<file path="src/rtl/xmint_pkg.sv">
// Shared types and helpers for the xmint instruction fetch stage.
package xmint_pkg;

  localparam logic [0:0] FETCH_IDLE = 1'b0;
  localparam logic [0:0] FETCH_REQ  = 1'b1;

  localparam logic [31:0] INSTR_ALIGN_MASK = 32'hFFFF_FFFC;

  typedef struct packed {
    logic        err;
    logic [31:0] pc;
    logic [31:0] rdata;
  } fetch_entry_t;

  localparam int unsigned FETCH_ENTRY_W = $bits(fetch_entry_t);

  // Hsiao SECDED(39,32) check bits
  function automatic logic [6:0] secded_39_32_enc(input logic [31:0] d);
    logic [6:0] c;
    c[0] = ^(d & 32'h2606_BD25);
    c[1] = ^(d & 32'hDEBA_8050);
    c[2] = ^(d & 32'h413D_89AA);
    c[3] = ^(d & 32'h3123_4ED1);
    c[4] = ^(d & 32'hC2C1_323B);
    c[5] = ^(d & 32'h2DCC_624C);
    c[6] = ^(d & 32'h9850_5586);
    return c;
  endfunction

endpackage

</file>
<file path="src/rtl/xmint_fetch_fifo.sv">
// Synchronous FIFO with flush; push and pop may coincide, including when full.
module xmint_fetch_fifo
  import xmint_pkg::*;
#(
  parameter int unsigned DEPTH = 2,
  parameter int unsigned W     = FETCH_ENTRY_W,
  parameter int unsigned CW    = $clog2(DEPTH) + 1
) (
  input  logic          clk_i,
  input  logic          rst_i,
  input  logic          flush_i,
  input  logic          push_i,
  input  logic [W-1:0]  wdata_i,
  input  logic          pop_i,
  output logic [W-1:0]  rdata_o,
  output logic          full_o,
  output logic          empty_o,
  output logic [CW-1:0] count_o
);
  localparam int unsigned AW = $clog2(DEPTH);

  logic [W-1:0]  mem [DEPTH];
  logic [AW-1:0] wr_ptr, rd_ptr;
  logic          push_ok, pop_ok;

  assign empty_o = (count_o == '0);
  assign full_o  = (count_o == CW'(DEPTH));
  assign pop_ok  = pop_i & ~empty_o;
  assign push_ok = push_i & (~full_o | pop_ok);
  assign rdata_o = mem[rd_ptr];

  always_ff @(posedge clk_i) begin
    if (rst_i || flush_i) begin
      wr_ptr  <= '0;
      rd_ptr  <= '0;
      count_o <= '0;
    end else begin
      if (push_ok) wr_ptr <= wr_ptr + 1'b1;
      if (pop_ok)  rd_ptr <= rd_ptr + 1'b1;
      count_o <= count_o + CW'(push_ok) - CW'(pop_ok);
    end
  end

  always_ff @(posedge clk_i) begin
    if (push_ok) mem[wr_ptr] <= wdata_i;
  end

endmodule

</file>
<file path="src/rtl/xmint_if_stage.sv">
// xmint instruction fetch: OBI request FSM, per-request PC queue, prefetch FIFO.
// Optional response integrity check enabled by XMINT_FETCH_INTG_CHECK_EN.
module xmint_if_stage
  import xmint_pkg::*;
#(
  parameter int unsigned FIFO_DEPTH = 2,
  parameter bit          RESET_HALT = 1'b0
) (
  input  logic        clk_i,
  input  logic        rst_i,
  input  logic [31:0] boot_addr_i,
  input  logic        fetch_enable_i,
  output logic        instr_req_o,
  input  logic        instr_gnt_i,
  output logic [31:0] instr_addr_o,
  input  logic        instr_rvalid_i,
  input  logic [31:0] instr_rdata_i,
  input  logic [6:0]  instr_rdata_intg_i,
  input  logic        instr_err_i,
  input  logic        redirect_i,
  input  logic [31:0] redirect_addr_i,
  output logic        fetch_valid_o,
  input  logic        fetch_ready_i,
  output logic [31:0] fetch_rdata_o,
  output logic [31:0] fetch_pc_o,
  output logic        fetch_err_o
);
  localparam int unsigned CW = $clog2(FIFO_DEPTH) + 1;

  logic [0:0]    state_q, state_d;
  logic [31:0]   fetch_addr_q, fetch_addr_d, req_addr_q, req_addr_d, base_addr;
  logic [CW-1:0] out_q, out_d, disc_q, disc_d, cnt_q, cnt_d;
  logic          halted_q, halted_d;
  logic          gnt_fire, resp_err, push, pop, issue_ok, head_valid, fifo_empty;
  logic [31:0]   resp_pc;
  fetch_entry_t  push_entry, head;
  logic          fifo_full_unused, pcq_full_unused, pcq_empty_unused;
  logic [CW-1:0] pcq_cnt_unused;

`ifdef XMINT_FETCH_INTG_CHECK_EN
  assign resp_err = instr_err_i | (secded_39_32_enc(instr_rdata_i) != instr_rdata_intg_i);
`else
  logic intg_unused;
  assign intg_unused = ^instr_rdata_intg_i;
  assign resp_err    = instr_err_i;
`endif

  assign gnt_fire   = (state_q == FETCH_REQ) & instr_gnt_i;
  assign head_valid = ~fifo_empty;
  // Responses arriving while discards are pending, or during a redirect, are stale.
  assign push       = instr_rvalid_i & (disc_q == '0) & ~redirect_i;
  assign pop        = head_valid & fetch_ready_i & ~redirect_i;
  assign push_entry = '{err: resp_err, pc: resp_pc, rdata: instr_rdata_i};

  assign cnt_d    = redirect_i ? '0 : cnt_q + CW'(push) - CW'(pop);
  assign out_d    = out_q + CW'(gnt_fire) - CW'(instr_rvalid_i);
  assign halted_d = redirect_i ? 1'b0 : ((push & resp_err) ? 1'b1 : halted_q);
  assign issue_ok = fetch_enable_i & ~halted_d &
                    (({1'b0, cnt_d} + {1'b0, out_d}) < (CW+1)'(FIFO_DEPTH));

  always_comb begin
    disc_d = disc_q;
    if (redirect_i)
      // an un-granted request still in flight is stale as well
      disc_d = out_d + CW'((state_q == FETCH_REQ) & ~instr_gnt_i);
    else if (instr_rvalid_i && disc_q != '0)
      disc_d = disc_q - 1'b1;
  end

  // fetch_addr is the next address to issue; req_addr holds the pending one.
  always_comb begin
    base_addr    = redirect_i ? (redirect_addr_i & INSTR_ALIGN_MASK) : fetch_addr_q;
    state_d      = state_q;
    req_addr_d   = req_addr_q;
    fetch_addr_d = base_addr;
    if ((state_q == FETCH_IDLE || gnt_fire) && issue_ok) begin
      state_d      = FETCH_REQ;
      req_addr_d   = base_addr;
      fetch_addr_d = base_addr + 32'd4;
    end else if (gnt_fire) begin
      state_d = FETCH_IDLE;
    end
  end

  always_ff @(posedge clk_i) begin
    if (rst_i) begin
      state_q      <= FETCH_IDLE;
      fetch_addr_q <= boot_addr_i & INSTR_ALIGN_MASK;
      req_addr_q   <= boot_addr_i & INSTR_ALIGN_MASK;
      out_q        <= '0;
      disc_q       <= '0;
      halted_q     <= RESET_HALT;
    end else begin
      state_q      <= state_d;
      fetch_addr_q <= fetch_addr_d;
      req_addr_q   <= req_addr_d;
      out_q        <= out_d;
      disc_q       <= disc_d;
      halted_q     <= halted_d;
    end
  end

  xmint_fetch_fifo #(.DEPTH(FIFO_DEPTH), .W(32), .CW(CW)) u_pc_q (
    .clk_i   (clk_i),
    .rst_i   (rst_i),
    .flush_i (1'b0),
    .push_i  (gnt_fire),
    .wdata_i (req_addr_q),
    .pop_i   (instr_rvalid_i),
    .rdata_o (resp_pc),
    .full_o  (pcq_full_unused),
    .empty_o (pcq_empty_unused),
    .count_o (pcq_cnt_unused)
  );

  xmint_fetch_fifo #(.DEPTH(FIFO_DEPTH), .W(FETCH_ENTRY_W), .CW(CW)) u_fifo (
    .clk_i   (clk_i),
    .rst_i   (rst_i),
    .flush_i (redirect_i),
    .push_i  (push),
    .wdata_i (push_entry),
    .pop_i   (pop),
    .rdata_o (head),
    .full_o  (fifo_full_unused),
    .empty_o (fifo_empty),
    .count_o (cnt_q)
  );

  assign instr_req_o   = (state_q == FETCH_REQ);
  assign instr_addr_o  = instr_req_o ? req_addr_q : fetch_addr_q;
  assign fetch_valid_o = head_valid;
  assign fetch_rdata_o = head_valid ? head.rdata : '0;
  assign fetch_pc_o    = head_valid ? head.pc : '0;
  assign fetch_err_o   = head_valid & head.err;

endmodule

</file>
<file path="config.mk">
export PLATFORM = asap7
export DESIGN_NAME = xmint_if_stage
export DESIGN_NICKNAME = d
export VERILOG_FILES = /design/src/rtl/xmint_pkg.sv /design/src/rtl/xmint_fetch_fifo.sv /design/src/rtl/xmint_if_stage.sv
export SDC_FILE = /design/constraint.sdc
export NUM_CORES = 1
export LEC_CHECK = 0
export CAP_MARGIN = 20
export CELL_PAD_IN_SITES_DETAIL_PLACEMENT = 0
export CELL_PAD_IN_SITES_GLOBAL_PLACEMENT = 1
export CORE_ASPECT_RATIO = 1.2
export CORE_MARGIN = 1
export CORE_UTILIZATION = 54
export CORNER = BC
export CTS_CLUSTER_SIZE = 16
export DETAILED_ROUTE_END_ITERATION = 8
export DONT_BUFFER_PORTS = 1
export HOLD_SLACK_MARGIN = 3.0
export PLACE_DENSITY = 0.85
export REMOVE_ABC_BUFFERS = 1
export SKIP_CTS_REPAIR_TIMING = 1
export SLEW_MARGIN = 5
export SYNTH_ARGS = -nofsm -noshare
export SYNTH_HDL_FRONTEND = slang
export SYNTH_SLANG_ARGS = --single-unit
</file>
<file path="constraint.sdc">
# times in ps, capacitances in fF
create_clock -name clk_i -period 540 [get_ports clk_i]
set_clock_uncertainty 15 [all_clocks]
set_input_delay 108 -clock clk_i [delete_from_list [all_inputs] [get_ports clk_i]]
set_output_delay 108 -clock clk_i [all_outputs]
set_load 10 [all_outputs]
</file>
==> run summary, run 1 <==
The logs give 4 for the first-pass iteration count of the detailed router and 0 for the total global routing overflow. Most frequently used flop master after synthesis: DFFHQNx1_ASAP7_75t_R. Using the TritonRoute via totals, the vias-per-cell ratio works out to 7.55. In this run the horizontal extent of the chip is 19.5 um. The synthesized netlist contains 38 unique library cells. The flow ran to the end, and the final reports show no timing, DRC or antenna violations.

In the post-synthesis netlist, the biggest area contributors are DFFHQNx1_ASAP7_75t_R (40%), NAND2x1_ASAP7_75t_R (9.1%), OA21x2_ASAP7_75t_R (8.7%). The run gives 2330 MHz as the top achievable clock speed. The worst setup path is captured at an output pin.

The accumulated negative setup slack was 0 ps; the part of the Yosys area used for sequential elements was 0.403. The clock reaches the later pin of the worst-skew pair after 77 ps. 0 antenna diodes ended up in the layout. After the last flow step, the layout net total stands at 1650. The logs give 291 for the number of violations reported at the end of detailed-routing iteration 0 and 1959 for the layout filler cell count. The number of register bits inferred by synthesis works out to 274. The count of final hold-check violations is 0, and the slew at the pin with the worst max-slew slack is 277 ps. The analysis attributes to cell leakage a power of 127 nW.

For the worst setup path, the data arrival time is 305 ps. Clock tree synthesis found a total of 274 sinks. Summed over all layers, the routed wires come to 3.99 mm. The path with the worst hold slack has its endpoint at out_q[1]. DFFHQNx1_ASAP7_75t_R is the most common cell in the netlist.

The worst hold path belongs to the class in2reg. The area share of the leading cell type in the synthesized netlist is 0.403, and the number of global-route vias before repair is 11500. The final clock period utilization by the worst path was 0.793. The worst register-to-register path has a setup slack of 142 ps. The total placed instance area was 195 sq um; the average footprint of a synthesized cell was 0.123 sq um. The startpoint-to-endpoint class of the critical path is reg2out.

The initial core utilization was 0.547. The number of levels the H-tree was split into is 1, and the post-synthesis to final-layout area growth is 2.35%. Entering global routing, the biggest net connects 85 pins. The max-slew violation total from the final report came out at 0. The overall die height was 23.0 um.

In this run the core area contains 77 standard-cell rows. The worst slew margin relative to its limit was 0.135; the required time of the critical path was 417 ps. Buffers inserted during clock tree synthesis total 31.

The proportion of synthesized flip-flops having asynchronous set or reset is 0. The placeable core region came out at 363 sq um. The average detailed-routed wire length per instance is 2.32 um. Number of antenna-violating nets in the routed design: 0. The final critical path time including I/O delays and setup works out to 428 ps. The cell depth of the worst min-delay path was 1; the worst supply voltage drop on vdd was 3140 uV. The floorplan die area is 448 sq um. After detailed routing, the number of remaining DRC violations is 0. In this run the tool buffered the top-level ports with 0 buffer cells. The cell chosen for the clock root was BUFx4_ASAP7_75t_R. The finished cells cover 203 sq um.

Counting instances in the post-synthesis netlist gives the leading cell types as DFFHQNx1_ASAP7_75t_R (274), NAND2x1_ASAP7_75t_R (206), OA21x2_ASAP7_75t_R (169). Wire length of the first global-routing pass: 6.09 mm. The type of element launching the critical path is a register.

The number of endpoints failing setup at the final stage is 0. The cell type contributing the most total cell area after synthesis was DFFHQNx1_ASAP7_75t_R. The logic depth of the worst register-to-register path came out at 7.

The global-route usage over all layers is 0.105, and the HPWL after detailed placement is 2.66 mm. For this design the ratio of total power to cell area is 13200 mW/mm^2. The startpoint of the most critical register-to-register path is instr_req_o. Launch point of the worst hold path: rst_i. Clock-pin slew was measured on the worst setup and hold paths at 13 ps.

The longest clock path from root to sink contains 3 buffers. The endpoint identified for the worst register-to-register timing path is u_pc_q.mem[0][8]. TritonCTS built the clock tree.

During I/O placement, the number of pins put on the boundary was 210. The number of warning messages in the yosys log came out at 1. The share of the core filled with cells in the final layout came out at 0.560. Setup repair after global routing left no endpoint under its margin. Of all nets on the critical path, the largest fanout is 33. The share of final-layout standard cells stronger than drive strength 1 was 0.265; the global placer's final weighted congestion was 0.560. Synthesis produced 1612 cells.

Across all layers, the routed design uses 12900 vias. Max-cap violations in this run came to 0. The tools report the area of the mapped netlist as 198 sq um.
-- area by class of cell --
| cell class | instances | area (sq um) | area share |
|---|---|---|---|
| clock buffers | 54 | 7.51 | 0.0370 |
| inverters | 153 | 6.77 | 0.0333 |
| multi-input cells | 1063 | 102 | 0.505 |
| flip-flops and latches | 274 | 80.0 | 0.394 |
| well taps | 154 | 4.49 | 0.0221 |
| repair buffers | 16 | 1.75 | 0.00862 |
-- sequential cells by signal, summed over array words and instances (netlist names), named ones only --
name	cells
u_pc_q.rd_ptr	1
u_pc_q.count_o	2
u_fifo.mem	130
u_pc_q.mem	64
disc_q	2
u_fifo.wr_ptr	1
u_fifo.count_o	2
halted_q	1
instr_req_o	1
u_pc_q.wr_ptr	1
fetch_addr_q	32
u_fifo.rd_ptr	1
req_addr_q	32
out_q	2
-- stage by stage --
step | total power [mW] | std cells | hold WS [ps] | setup slack, ps
2_1_floorplan | 2.05 | 1490 | 19.4 | 20.2
3_3_place_gp | 2.10 | 1660 | 21.1 | 130
3_5_place_dp | 2.11 | 1660 | 21.2 | 125
4_1_cts | 2.70 | 1714 | 9.96 | 115
5_1_grt | 2.77 | 1714 | 5.71 | 101
6_report | 2.69 | 1714 | 11.2 | 112
-- worst max-delay path, stage by stage (launching register included) --
cell	delay [ps]
DFFHQNx1_ASAP7_75t_R	62
NAND2x2_ASAP7_75t_R	34
BUFx3_ASAP7_75t_R	42
OA211x2_ASAP7_75t_R	54
-- per-layer routing --
layer	wire length, um	share of wire	vias up	GRT usage
M7	0	0	-	0
M6	0	0	0	0
M5	166	0.042	4	0.0310
M4	498	0.12	143	0.0478
M3	1830	0.46	706	0.206
M2	1490	0.37	6901	0.228
M1	-	-	5183	-
-- how the worst max path moves through the flow --
stage,endpoint,slack (ps),startpoint
final,fetch_pc_o[28],112,u_fifo.count_o[0]
after global routing,fetch_pc_o[28],101,u_fifo.count_o[0]
after CTS,fetch_pc_o[28],115,u_fifo.count_o[0]
after detailed placement,fetch_addr_q[2],125,redirect_i
after global placement,fetch_addr_q[2],130,redirect_i
after floorplan,fetch_err_o,20,register
-- power breakdown --
group	switching, mW	internal [mW]	leakage (nW)
Combinational	0.367	0.406	79.7
Clock	0.266	0.337	6.16
Sequential	0.160	1.15	41.1
-- placed cells by master (no fill, tap or decap), types with 6 or more instances in the layout --
| cell | n |
|---|---|
| OA211x2_ASAP7_75t_R | 81 |
| INVx1_ASAP7_75t_R | 150 |
| AND2x2_ASAP7_75t_R | 22 |
| XOR2x2_ASAP7_75t_R | 14 |
| BUFx8_ASAP7_75t_R | 28 |
| AO21x1_ASAP7_75t_R | 160 |
| NOR2x1_ASAP7_75t_R | 147 |
| AND4x1_ASAP7_75t_R | 20 |
| AND3x1_ASAP7_75t_R | 50 |
| XNOR2x1_ASAP7_75t_R | 6 |
| OAI21x1_ASAP7_75t_R | 11 |
| BUFx4f_ASAP7_75t_R | 7 |
| OA21x2_ASAP7_75t_R | 169 |
| OR3x1_ASAP7_75t_R | 84 |
| NAND3x1_ASAP7_75t_R | 6 |
| OR2x2_ASAP7_75t_R | 40 |
| BUFx6f_ASAP7_75t_R | 6 |
| DFFHQNx1_ASAP7_75t_R | 271 |
| AOI21x1_ASAP7_75t_R | 13 |
| BUFx3_ASAP7_75t_R | 10 |
| NAND2x1_ASAP7_75t_R | 205 |
| AND5x1_ASAP7_75t_R | 8 |
| BUFx2_ASAP7_75t_R | 14 |
-- kinds of logic after synthesis --
kind of cell,share of synthesized area
flip-flops,0.403
AND/OR/NAND/NOR,0.269
buffers and inverters,0.0811
XOR/XNOR,0.0208
AO/OA/AOI/OAI,0.226
Note: power is estimated with default switching activity, not from simulation.
==> run 2: changes to the inputs <==
Settings changed: CORE_UTILIZATION 54 to 50, PLACE_DENSITY 0.85 to 0.79.
Clock period 540 ps to 400 ps, I/O delays scaled along.
==> run 2 against run 1 <==
Against the previous run:
- setup slack worse by 83 ps
- critical endpoint is now instr_addr_o[6]
- wire length grew 2.9%
- global-route usage down 0.54 points
- total power is 38% higher
- worst hold slack got worse by 3.8 ps
- final area increased by 2.2%
- via count increased by 1.5%
- final cell count rose by 2.3%
- sequential share of layout area is 0.84 points lower
==> run summary, run 2 (same netlist as run 1, synthesis figures left out) <==
The number of antenna diodes in the final layout is 0. The tools report the row count as 80. STA classifies the critical path endpoint as an output pin. For the top achievable clock speed, the log shows 2690 MHz. Entering global routing, the biggest net connects 85 pins. The register with the most flip-flops in the layout has 130 of them. On the final layout, the worst hold slack is 7.42 ps. After legalization and detailed placement, the total HPWL measured 2.82 mm.

The logs give 70 ps for the worst-skew pair later-pin latency and 53.9 ps for the pre-CTS setup slack. In the layout the commonest cells are DFFHQNx1_ASAP7_75t_R (271), NAND2x1_ASAP7_75t_R (205), OA21x2_ASAP7_75t_R (169). The count of final hold-check violations is 0. The total overflow left after global routing is 0.

The floorplan die area was 480 sq um. The setup slack of the critical path after layout is 28.3 ps, and the overall die height is 23.8 um. For the required time of the critical path, the log shows 305 ps.

Along the worst path, the maximum fanout reaches 64. Summed over all layers, the routed wires come to 4.10 mm. Setup violations remaining at the end of the flow were counted as 0.

In this run the clock root is driven by a BUFx8_ASAP7_75t_R. The first global-routing pass estimated 6.15 mm of wire. The signal arrival time at the worst endpoint is 277 ps, and the total I/O pin count is 210.

The max-slew violation total from the final report is 0. The tools report the placeable core region as 392 sq um. The worst slew margin relative to its limit is 0.464, and the number of violations reported at the end of detailed-routing iteration 0 is 222.

For the global placer's final weighted congestion, the log shows 0.543. The run finished with clean final reports. The total placed instance area was 197 sq um; the total routed wire length on the M2 layer was 1.59 mm.

The number of global-route vias before repair came out at 11600. Power spread over the standard cell area amounts to 17800 mW/mm^2. More flip-flops sit in one register than any other, and that register is u_fifo.mem. The share of the core filled with cells in the final layout is 0.529, and the slew at the pin with the worst max-slew slack is 171 ps. The worst hold path class was in2reg. Clock-pin slew was measured on the worst setup and hold paths at 12 ps. For this run, the detailed router's first-pass iteration total came to 4. The analysis attributes to cell leakage a power of 131 nW. Global-route usage over all layers: 0.0991.

The post-route total power was 3.70 mW. Counting the buffers created by CTS gives 21. The via density per instance is 7.49, and the finished layout cell area is 207 sq um.

The tools report the M4 layer wire length in the routed design as 407 um. The count of input and output buffers is 0, and the width of the die is 20.2 um. The post-synthesis to final-layout area growth was 4.58%; the M3 routed wirelength was 1.97 mm.

The run gives 1 as the number of levels the H-tree was split into. Total number of vias: 13100. The tools report the type of element launching the critical path as a register. In this run the remaining antenna-violating nets after routing total 0.

The count of maximum capacitance violations was 0. The top routing layer in use was M5. Dividing the detail-routed wire length by the instance count gives 2.34 um. After layout, the minimum clock period comes to 372 ps.

The most common cell after layout, fill and taps aside is DFFHQNx1_ASAP7_75t_R. The largest registers in the layout are u_fifo.mem (130), u_pc_q.mem (64). Setup repair after global routing left no endpoint under its margin.

The worst setup path is of the reg2out kind. The maximum clock insertion buffer count is 3, and the initial core utilization is 0.506. The run gives 0 as the number of design rule violations left after detail routing.

Clock tree synthesis found a total of 274 sinks. TritonCTS built the clock tree. The tools report the total number of nets in the final design as 1697.

VDD sags by at most 5650 uV. The final clock period utilization by the worst path was 0.929; the share of final-layout standard cells stronger than drive strength 1 was 0.281.
[run 2: per-stage QoR]
stage,std cells,setup TNS [ps]
global route,1753,0
global placement,1684,0
CTS,1714,0
detailed placement,1684,0
finish,1753,0
floorplan,1490,-19406
[run 2: worst paths after layout]
kind              startpoint          endpoint  slack (ps)  cells past startpoint
min          boot_addr_i[28]  fetch_addr_q[28]           7                      2
max reg2reg      instr_req_o   fetch_addr_q[6]          69                      7
max              instr_req_o   instr_addr_o[6]          28                      3
min reg2reg    req_addr_q[9]     req_addr_q[9]          21                      1
[run 2: cell type report]
class	count	area (sq um)
multi-input combinational	1063	102
tap	160	4.67
fill	2069	185
timing repair buffer	73	6.17
clock buffer	28	6.81
sequential	274	80.0
inverter	153	6.77
clock inverter	2	0.525
[run 2: metal layers]
metal,GRT usage,vias up
M1,-,5257
M4,0.0399,120
M7,0,-
M6,0,0
M3,0.205,587
M5,0.0222,0
M2,0.217,7166
[run 2: report_power, final]
| part | total (mW) | switching (mW) | internal (mW) |
|---|---|---|---|
| Clock | 0.864 | 0.389 | 0.475 |
| Sequential | 1.77 | 0.214 | 1.56 |
| Combinational | 1.06 | 0.507 | 0.556 |
| Total | 3.70 | 1.11 | 2.59 |
[run 2: critical path, cell delays in order (launching register included)]
cell and delay (ps):
DFFHQNx2_ASAP7_75t_R 55, BUFx3_ASAP7_75t_R 61, NAND2x1_ASAP7_75t_R 30, OA21x2_ASAP7_75t_R 33
==> run 3: changes to the inputs <==
Settings changed: SYNTH_HIERARCHICAL set to 1, SYNTH_MINIMUM_KEEP_SIZE set to 0.
==> run 3 against run 2 <==
Against the previous run:
- sequential share of layout area is 1.8 points lower
- sequential cell count stayed put
- die area is 5.6% higher
- critical endpoint is now instr_addr_o[26]
==> run summary, run 3 <==
Across the VDD grid, the largest voltage drop is 5370 uV. The min-delay analysis places its worst path in the category in2reg. The total clock buffers created by CTS is 21.

Max-slew violation total from the final report: 0. The number of global-route vias before repair is 12300, and the via density per instance is 7.43. The run gives 507 sq um as the floorplan die area. The logs give 2.81 mm for the HPWL after detailed placement and 0 for the number of antenna-violating nets in the routed design.

At the pin with the least slew margin, the transition time is 222 ps. For the worst setup path, the data arrival time is 287 ps. At the later pin of the worst-skew pair, clock insertion delay measures 69 ps. The final clock period utilization by the worst path was 0.956; the maximum fanout count along the critical path was 64.

Setup repair after global routing left no endpoint under its margin. The share of final-layout standard cells stronger than drive strength 1 was 0.341; the clock-pin slew reported for the worst setup and hold paths after clock tree synthesis was 11 ps. The wire length of the first global-routing pass is 6.43 mm. The kind of end point of the critical path was an output pin. The average footprint of a synthesized cell was 0.122 sq um; the worst hold slack after final layout was 6.05 ps. The run gives 0.547 as the global placer's final weighted congestion. The count of input and output buffers is 0, and the detailed-route wire length is 4.22 mm. During synthesis, Yosys emitted a total of 34 warnings. The static power due to leakage is 136 nW.

The register with the most flip-flops in the layout has 130 of them. The routed layout has 13800 vias. The final critical path time including I/O delays and setup was 382 ps; the count of mapped cells out of synthesis was 1722.

The run gives 80.0 sq um as the area used by sequential logic in the layout. The run finished with clean final reports. The required time of the critical path is 305 ps. STA classifies the critical path startpoint as a register. TritonCTS built the clock tree. Dividing total power by cell area gives a power density of 17800 mW/mm^2. In the final timing run, aggregate negative setup slack is 0 ps. The top routing layer in use was M5.

The synthesized netlist occupies a cell area of 211 sq um. The post-synthesis to final-layout area growth is 3.37%. The number of endpoints failing setup at the final stage is 0.

Wire segments on M4 add up to 470 um in the final route. The initial core utilization is 0.509. The count of maximum capacitance violations is 0, and the layout filler cell count is 2223. In this run the horizontal extent of the chip is 20.7 um.

Worst slew margin relative to its limit: 0.306. The logs give 82 for the row count and 112 sq um for the area of the multi-input gates. Number of levels the H-tree was split into: 1.

In the layout the commonest cells are OA21x2_ASAP7_75t_R (271), DFFHQNx1_ASAP7_75t_R (270), NAND2x1_ASAP7_75t_R (181). The total I/O pin count is 210, and the total number of nets in the final design is 1803. For the count of inserted antenna diode cells, the log shows 0.

The startpoint-to-endpoint class of the critical path is reg2out. In this run the vertical extent of the chip is 24.5 um. For this run, the top clock speed supported by timing is 2620 MHz. Entering global routing, the biggest net connects 94 pins.

For the global-route usage over all layers, the log shows 0.0965. For the count of final hold-check violations, the log shows 0. After detailed routing, the average wire length per cell comes to 2.26 um.

Counting along the longest clock path gives a buffer depth of 3. The largest registers in the layout are u_fifo/mem (130), u_pc_q/mem (64). u_fifo/mem holds more flip-flops than any other register. For the M3 routed wirelength, the log shows 1.91 mm. Global routing finished with a remaining overflow of 0. The number of design rule violations left after detail routing was 0. The total routed wire length on the M2 layer was 1.75 mm. The library cell used most frequently in the layout, excluding fill and tap cells, is OA21x2_ASAP7_75t_R. Clock tree synthesis selected as its root buffer the cell BUFx8_ASAP7_75t_R.

For this run, the detailed router's first-pass iteration total came to 3. After the first detailed-routing iteration, the DRC count stood at 194. The logs give 414 sq um for the placeable core region and 274 for the number of clock sinks.
-- run 3: worst paths after layout --
path / start / to / slack [ps] / depth (start not counted)
hold / removal: instr_gnt_i / instr_req_o / 6 / 2
setup reg to reg: u_fifo/count_o[1] / req_addr_q[24] / 78 / 8
setup / recovery: instr_req_o / instr_addr_o[26] / 18 / 3
hold reg to reg: req_addr_q[26] / req_addr_q[26] / 21 / 1
-- run 3: cell type report --
cell class | count | share of cell area
multi-input cells | 1156 | 0.514
flip-flops and latches | 274 | 0.367
inverters | 162 | 0.0332
clock buffers | 28 | 0.0313
repair buffers | 76 | 0.0299
well taps | 164 | 0.0220
clock inverters | 2 | 0.00241
tie cells | 1 | 0.000201
-- run 3: per-stage QoR --
stage | power, mW | setup slack, ps | utilization | std cells | cell area [sq um]
CTS | 3.88 | 39.1 | 0.518 | 1814 | 214
finish | 3.87 | 17.8 | 0.526 | 1863 | 218
global route | 3.99 | 8.80 | 0.526 | 1863 | 218
global placement | 3.01 | 70.2 | 0.500 | 1784 | 207
detailed placement | 3.03 | 69.9 | 0.500 | 1784 | 207
floorplan | 2.93 | -154 | - | 1593 | 199
-- run 3: layer usage --
metal,vias up,global-route usage
M5,0,0.0160
M7,-,0
M1,5633,-
M3,699,0.190
M4,84,0.0421
M6,0,0
M2,7427,0.223
-- run 3: where the power goes --
group	internal [mW]	switching, mW	leakage, nW	total [mW]
registers	1.57	0.189	43.1	1.76
clock network	0.475	0.390	6.95	0.864
logic	0.663	0.587	86.3	1.25
-- run 3: worst max-delay path: stages (launching register included) --
cell	delay, ps
DFFHQNx2_ASAP7_75t_R	48
BUFx3_ASAP7_75t_R	40
NAND2x1_ASAP7_75t_R	37
OA21x2_ASAP7_75t_R	34
